[config.mk]
export PLATFORM = ihp-sg13g2
export DESIGN_NAME = corefifo_fwft_line_reader
export DESIGN_NICKNAME = d
export VERILOG_FILES = /design/src/rtl/corefifo_fwft_rd_pkg.sv /design/src/rtl/corefifo_fwft_line_reader.sv
export SDC_FILE = /design/constraint.sdc
export NUM_CORES = 1
export LEC_CHECK = 0
export ABC_AREA = 1
export BUFFER_PORTS_ARGS = -buffer_cell sg13g2_buf_2
export CORE_MARGIN = 25
export CORE_UTILIZATION = 53
export CTS_BUF_LIST = sg13g2_buf_4
export CTS_CLUSTER_SIZE = 8
export DETAILED_ROUTE_END_ITERATION = 10
export PLACE_DENSITY = 0.82
export SLEW_MARGIN = 5
export SYNTH_ARGS = -nofsm -noshare
export SYNTH_HDL_FRONTEND = slang
export SYNTH_SLANG_ARGS = --single-unit
[constraint.sdc]
create_clock -name pos_rclk -period 1.4 [get_ports pos_rclk]
set_clock_uncertainty 0.05 [all_clocks]
set_input_delay 0.07 -clock pos_rclk [delete_from_list [all_inputs] [get_ports pos_rclk]]
set_output_delay 0.07 -clock pos_rclk [all_outputs]
set_load 0.1 [all_outputs]
[src/rtl/corefifo_fwft_rd_pkg.sv]
// Shared types and helpers for the FWFT line reader.
package corefifo_fwft_rd_pkg;

    localparam int unsigned UNDERRUN_W = 16;

    typedef enum logic [1:0] {
        IDLE   = 2'd0,
        STREAM = 2'd1,
        DRAIN  = 2'd2
    } rd_state_t;

    // Word counter width for a given line length (at least one bit).
    function automatic int unsigned cnt_width(input int unsigned len);
        return (len <= 2) ? 1 : $clog2(len);
    endfunction

    // Drive level of the FIFO read enable for a given pop request.
    function automatic logic rd_en_level(input logic pop, input bit read_low);
        return read_low ? ~pop : pop;
    endfunction

endpackage

[src/rtl/corefifo_fwft_line_reader.sv]
// Pops one line of FWFT words per request and re-emits them as a framed valid/ready stream.
// Optional underrun counter enabled by defining FWFT_RD_UNDERRUN_EN.
module corefifo_fwft_line_reader
    import corefifo_fwft_rd_pkg::*;
#(
    parameter int unsigned RWIDTH   = 16,
    parameter int unsigned LINE_LEN = 640,
    parameter int unsigned CNT_W    = cnt_width(LINE_LEN),
    parameter bit          READ_LOW = 1'b1
) (
    input  logic              pos_rclk,
    input  logic              aresetn_rclk,
    input  logic              sresetn_rclk,
    input  logic              line_req,
    input  logic              abort,
    input  logic              fwft_empty,
    input  logic [RWIDTH-1:0] fwft_dout,
    output logic              fwft_rd_en,
    output logic              m_valid,
    input  logic              m_ready,
    output logic [RWIDTH-1:0] m_data,
    output logic              m_sol,
    output logic              m_eol,
    output logic              busy,
    output logic              line_done
`ifdef FWFT_RD_UNDERRUN_EN
    ,
    output logic [UNDERRUN_W-1:0] underrun_cnt
`endif
);

    localparam logic [CNT_W-1:0] LAST = CNT_W'(LINE_LEN - 1);

    rd_state_t        state;
    logic [CNT_W-1:0] cnt;
    logic             slot_free;
    logic             pop;

    // Pop is suppressed during sync reset and abort so the FIFO head is never lost.
    assign slot_free  = !m_valid || m_ready;
    assign pop        = (state == STREAM) && !fwft_empty && slot_free && sresetn_rclk && !abort;
    assign fwft_rd_en = rd_en_level(pop, READ_LOW);
    assign busy       = (state != IDLE);

    // FSM, word counter and output register.
    always_ff @(posedge pos_rclk or negedge aresetn_rclk) begin
        if (!aresetn_rclk) begin
            state     <= IDLE;
            cnt       <= '0;
            m_valid   <= 1'b0;
            m_data    <= '0;
            m_sol     <= 1'b0;
            m_eol     <= 1'b0;
            line_done <= 1'b0;
        end else if (!sresetn_rclk) begin
            state     <= IDLE;
            cnt       <= '0;
            m_valid   <= 1'b0;
            m_data    <= '0;
            m_sol     <= 1'b0;
            m_eol     <= 1'b0;
            line_done <= 1'b0;
        end else if (abort) begin
            state     <= IDLE;
            cnt       <= '0;
            m_valid   <= 1'b0;
            line_done <= 1'b0;
        end else begin
            line_done <= 1'b0;
            if (pop) begin
                m_data  <= fwft_dout;
                m_valid <= 1'b1;
                m_sol   <= (cnt == '0);
                m_eol   <= (cnt == LAST);
                cnt     <= (cnt == LAST) ? '0 : cnt + CNT_W'(1);
            end else if (m_valid && m_ready) begin
                m_valid <= 1'b0;
            end
            case (state)
                IDLE: begin
                    if (line_req) begin
                        state <= STREAM;
                        cnt   <= '0;
                    end
                end
                STREAM: begin
                    if (pop && (cnt == LAST)) begin
                        state <= DRAIN;
                    end
                end
                DRAIN: begin
                    if (m_valid && m_ready && m_eol) begin
                        state     <= IDLE;
                        line_done <= 1'b1;
                    end
                end
                default: state <= IDLE;
            endcase
        end
    end

`ifdef FWFT_RD_UNDERRUN_EN
    // Cycles where the sink could take a word but the FIFO had none; saturating.
    always_ff @(posedge pos_rclk or negedge aresetn_rclk) begin
        if (!aresetn_rclk) begin
            underrun_cnt <= '0;
        end else if (!sresetn_rclk) begin
            underrun_cnt <= '0;
        end else if ((state == STREAM) && slot_free && fwft_empty && (underrun_cnt != '1)) begin
            underrun_cnt <= underrun_cnt + UNDERRUN_W'(1);
        end
    end
`endif

endmodule

==> flow_metrics.tcl, run 1 <==
set metrics [dict create \
    grt_util_metal3_pct 8.30 \
    cts.hold.buffers_added 18 \
    grt_max_degree 9 \
    syn_area_sq_um 2620 \
    post_cts_resized 0 \
    antenna_left 0 \
    ff2ff_setup_slack_ps 230 \
    dpl.cell_count 212 \
    final_util_pct 74.4 \
    insertion_delay_ps 210 \
    n_tap_cell 0 \
    syn_to_final_growth_pct 34.5 \
    initial_core_util_pct 55.3 \
    rsz0062_at_grt "no" \
    synth_top_area_share_pct 59.8 \
    grt_pass1_vias 1388 \
    drc 0 \
    drt_iter0_drc 135 \
    synth_cell_types 21 \
    busiest_layer "Metal2" \
    synth-main-ff-cell "dfrbpq_1" \
    finalSetupViolations 0 \
    worst_hold_slack_ps 39.7 \
    nFillCells 201 \
    core_area_sq_um 4740 \
    final-hold-violation-count 0 \
    finalMaxSlewViolations 0 \
    root_buffer "buf_4" \
    diodes 0 \
    io_buffers 44 \
    syn-instance-count 162 \
    finalPower_mw 1.96 \
    cts_inserted_buffers 9 \
    synthTopCellsByCount "dfrbpq_1 (32), inv_1 (29), nand2_1 (26)" \
    yosysTopAreaCell "dfrbpq_1" \
    place_congestion 0.544 \
    hpwlAfterDp_um 4190 \
    grt.total_usage_pct 5.64 \
    antenna_found_initial 0 \
    p_per_area_nw_per_um2 556 \
    multi_input_area_sq_um 865 \
    hp-class "primary input to async pin" \
    drv_fanout 0 \
    worst-setup-path-type "primary input to flip-flop" \
    post-cts-setup-buffers 0 \
    wl_per_cell_um 23.4 \
    stdcell_count 246 \
    dpl_worst_slack_ps 252 \
    synthesis.nets 185 \
    die_area_sq_um 14500 \
    cts_tree "built" \
    slew_headroom_pct 90.6 \
    outcome "complete, no violations" \
    avgSynthCellArea_sq_um 16.2 \
    synth_area_leaders "dfrbpq_1 (60%), nand2_1 (7.2%), o21ai_1 (6.9%)" \
    ys_warn_count 1 \
    cp.required_ps 1440 \
    viasPerCell 5.43 \
    timing.rr.start "cnt[1]" \
    wl_metal3_um 2380 \
    critPathArrivalTime_ps 1300 \
    finalCritPeriodShare_pct 89.9 \
    register_area_sq_um 1570 \
    nets 264 \
    die_h_um 120 \
    vdd.ir_drop.worst_mv 5.18 \
    synth_most_common_cell "dfrbpq_1" \
    chipWidth_um 120 \
    leakage_nw 101 \
    grt_pass1_wl_um 8910 \
    vias 1337 \
    crit_start "sresetn_rclk" \
    grt.overflow.total 0 \
    tns_ps 0 \
    totalWireLength_um 5770 \
    top_level_ports 45 \
    dr_wl_metal4_um 222 \
    rows 18 \
    firstDrtPassIters 5 \
    wl_metal2_um 3160 \
    finalCriticalPeriod_ps 1260 \
    clk_path_buf_depth 2 \
    r2r_end "cnt[9]" \
    drive_gt1_share_pct 26.8 \
    htreeDepth 3 \
    endpoint_kind "flip-flop" \
    seq_area_frac_synth_pct 59.8 \
    critPathLaunchType "primary input" \
    worstPathMaxFanout 5 \
    fmax_mhz 794 \
    use_metal2_pct 15.1 \
    worstMarginPinSlew_ps 236 \
    dpl-instance-area_sq_um 3060 \
    clock-sinks 32 \
    setup_ws_ps 141 \
    use_metal4_pct 0 \
    reg2reg_depth 7 \
    ys_ff_latch 32 \
    postLayoutCellArea_sq_um 3520 \
    path_clk_slew_ps 40 \
    drv_cap 0 \
]
layer usage:
metal	share of wire, %	up-vias
Metal5	0	-
Metal1	-	707
Metal3	41	34
Metal4	3.8	0
Metal2	55	596
report_power, final:
part           internal (mW)  switching, mW
sequential              1.26        0.00838
combinational         0.0708          0.141
clock                  0.250          0.224
critical path: stages:
cell and delay (ps):
dlygate4sd3_1 350, buf_2 90, nand2_2 90, nor2_2 100, nand3_1 230, nor3_2 180
nand2_2 90, nand2_2 30, nor2b_2 90
worst max path at each step:
stage	end	slack, ps
detailed placement	cnt[9]	250
global route	cnt[9]	30
CTS	cnt[9]	140
global placement	cnt[9]	310
floorplan	m_data[0]	20
finish	cnt[9]	140
layout make-up:
| class | instances | area share [%] |
|---|---|---|
| Inverter | 30 | 4.79 |
| Multi-Input combinational cell | 98 | 24.6 |
| Timing Repair Buffer | 70 | 21.3 |
| Clock inverter | 7 | 1.08 |
| Sequential cell | 32 | 44.5 |
| Clock buffer | 9 | 3.71 |
registers in the layout (all words and copies together), names as in the netlist:
name,cells
m_valid,1
m_sol,1
state,2
m_data,16
m_eol,1
cnt,10
line_done,1
kinds of logic after synthesis:
| group | after synthesis | synth area share (%) |
|---|---|---|
| AND/OR/NAND/NOR | 74 | 24.5 |
| flip-flops | 32 | 59.8 |
| buffers and inverters | 32 | 7.13 |
| AO/OA/AOI/OAI | 24 | 8.52 |
placed cells by master, fill, tap and decap left out, drive strengths merged:
| cell | Yosys | final |
|---|---|---|
| nor4 | 3 | 3 |
| nor3 | 11 | 11 |
| nand3 | 4 | 4 |
| nor2 | 15 | 15 |
| buf | 2 | 61 |
| nand3b | 1 | 1 |
| nand2b | 1 | 1 |
| nor2b | 6 | 6 |
| a21oi | 4 | 4 |
| nand2 | 31 | 31 |
| inv | 30 | 37 |
| nand4 | 1 | 1 |
| o21ai | 20 | 20 |
| dlygate4sd3 | 0 | 18 |
| dfrbpq | 32 | 32 |
| and2 | 1 | 1 |
No activity file was read; power rests on OpenSTA's default activity.
==> run 2: changes to the inputs <==
--- a/config.mk
+++ b/config.mk
@@ -7,7 +7,7 @@
 export LEC_CHECK = 0
 export ABC_AREA = 1
 export BUFFER_PORTS_ARGS = -buffer_cell sg13g2_buf_2
-export CORE_MARGIN = 25
+export CORE_MARGIN = 20
 export CORE_UTILIZATION = 53
 export CTS_BUF_LIST = sg13g2_buf_4
 export CTS_CLUSTER_SIZE = 8
==> run 2 against run 1 <==
Against the previous run:
- the run now ends with hold timing unresolved
- largest cell class unchanged
- hold slack lost 40 ps
- die area shrank 16%
- core utilization grew 3.6 points
- cell count is the same
- critical endpoint is now state[0]
- via count grew 0.60%
- non-clock buffer count is the same
- largest power group unchanged
- clock power grew 0.8%
- design area shrank 0.26%
- critical path depth is the same
==> flow_metrics.tcl, run 2 (synthesis results as in run 1) <==
set metrics [dict create \
    use_metal4_pct 0 \
    slew_headroom_pct 90.2 \
    hold_end "m_eol" \
    max_flop_register "m_data" \
    n_tap_cell 0 \
    drv_fanout 0 \
    ff2ff_setup_slack_ps 240 \
    reg2reg_depth 8 \
    vias 1345 \
    grt_util_metal3_pct 9.00 \
    use_metal2_pct 17.9 \
    worst-path-buf-inv 4 \
    finalCriticalPeriod_ps 1230 \
    worstPathMaxFanout 5 \
    viasPerCell 5.47 \
    syn_to_final_growth_pct 34.1 \
    drc 0 \
    grt.total_usage_pct 6.43 \
    firstDrtPassIters 4 \
    finalSetupViolations 0 \
    cts_tree "built" \
    diodes 0 \
    antenna_found_initial 0 \
    drt_iter0_drc 67 \
    hpwlAfterDp_um 3980 \
    hold_path.startpoint "sresetn_rclk" \
    drv_cap 0 \
    critPathArrivalTime_ps 1280 \
    nets 264 \
    finalMaxSlewViolations 0 \
    crit_path_top_delay_cell "dlygate4sd3_1" \
    die_h_um 110 \
    critPathLaunchType "primary input" \
    wl_per_cell_um 22.1 \
    cts_inserted_buffers 9 \
    post_cts_resized 0 \
    tns_ps 0 \
    worst_path_largest_cell_delay_ps 350 \
    cp.required_ps 1450 \
    timing.rr.start "state[1]" \
    top_level_ports 45 \
    hp-class "primary input to flip-flop" \
    chipWidth_um 110 \
    hold_path_depth 3 \
    io_buffers 44 \
    wl_metal3_um 2150 \
    dr_wl_metal4_um 117 \
    busiest_layer "Metal2" \
    final_cell_mix "buf_2 (44), inv_1 (36), dfrbpq_1 (31), nand2_1 (26), o21ai_1 (20)" \
    initial_core_util_pct 58.2 \
    insertion_delay_ps 210 \
    largest_reg_flops 16 \
    post-cts-setup-buffers 0 \
    r2r_end "state[0]" \
    endpoint_kind "flip-flop" \
    fmax_mhz 813 \
    worst_hold_slack_ps -0.306 \
    worstMarginPinSlew_ps 246 \
    drive_gt1_share_pct 26.8 \
    grt_max_degree 9 \
    rows 17 \
    postLayoutCellArea_sq_um 3510 \
    wl_metal2_um 3160 \
    die_area_sq_um 12200 \
    crit_top_cell "inv_1" \
    finalCritPeriodShare_pct 87.9 \
    vdd.ir_drop.worst_mv 8.91 \
    worst-setup-path-type "primary input to flip-flop" \
    core_area_sq_um 4500 \
    leakage_nw 86.9 \
    htreeDepth 3 \
    place_congestion 0.523 \
    reg_top3 "m_data x16, cnt x10, state x2" \
    root_buffer "buf_4" \
    grt_pass1_vias 1350 \
    violations "hold timing" \
    crit_chain "dlygate4sd3_1, buf_2, inv_1, a21oi_2, nand3_1, nor3_2, inv_1, a21oi_1, nor2_1" \
    dpl-instance-area_sq_um 3070 \
    nFillCells 183 \
    grt.overflow.total 0 \
    totalWireLength_um 5440 \
    grt_pass1_wl_um 8650 \
    path_clk_slew_ps 40 \
    clk_path_buf_depth 2 \
    antenna_left 0 \
    rsz0062_at_grt "no" \
    clock-sinks 32 \
    final_common_cell "buf_2" \
    p_per_area_nw_per_um2 558 \
    outcome "complete, but fails checks" \
    finalPower_mw 1.96 \
    path_delay_family "buffers and inverters" \
    final-hold-violation-count 1 \
]
-- run 2: cell types whose count changed in the layout (fill, tap and decap cells not counted) --
cell           change
dlygate4sd3_1      -1
buf_1              +1
-- run 2: how the worst max path moves through the flow --
stage / from / end / slack, ps / depth (start not counted)
2_1_floorplan: m_valid / m_data[0] / 20 / 5
4_1_cts: m_ready / cnt[6] / 190 / 9
3_3_place_gp: cnt[1] / cnt[9] / 310 / 7
5_1_grt: m_ready / state[0] / 20 / 9
3_5_place_dp: state[1] / cnt[6] / 260 / 8
6_report: m_ready / state[0] / 170 / 9
-- run 2: power breakdown --
group	internal (mW)	switching, mW
Sequential	1.26	0.00784
Combinational	0.0698	0.141
Clock	0.250	0.229
Total	1.58	0.377
-- run 2: area by class of cell --
type | count | area, sq um | area share [%]
Clock buffer | 9 | 131 | 3.72
Clock inverter | 7 | 38.1 | 1.08
Timing Repair Buffer | 70 | 742 | 21.1
Sequential cell | 32 | 1570 | 44.7
Multi-Input combinational cell | 98 | 865 | 24.6
Inverter | 30 | 169 | 4.80
-- run 2: repair_timing --
item / in CTS / in global routing
endpoints found under the hold margin: 17 / 0
hold buffers: 17 / 0
setup endpoints to repair: 0 / 0
-- run 2: stage by stage --
step / util [%] / setup slack (ps) / cells / hold WS (ps)
floorplan: - / 24.1 / 162 / 111
global placement: 68.1 / 310 / 213 / 184
detailed placement: 68.1 / 258 / 213 / 189
CTS: 78.0 / 193 / 246 / 4.44
global route: 78.0 / 16.1 / 246 / 0.549
finish: 78.0 / 170 / 246 / -0.306
-- run 2: layer usage --
layer,vias up,share of wire [%]
Metal5,-,0
Metal3,33,40
Metal1,701,-
Metal4,0,2.2
Metal2,611,58
-- run 2: tightest hold or removal path, cell delays in order --
cell	delay [ps]
buf_2	70
inv_1	50
a21oi_1	40
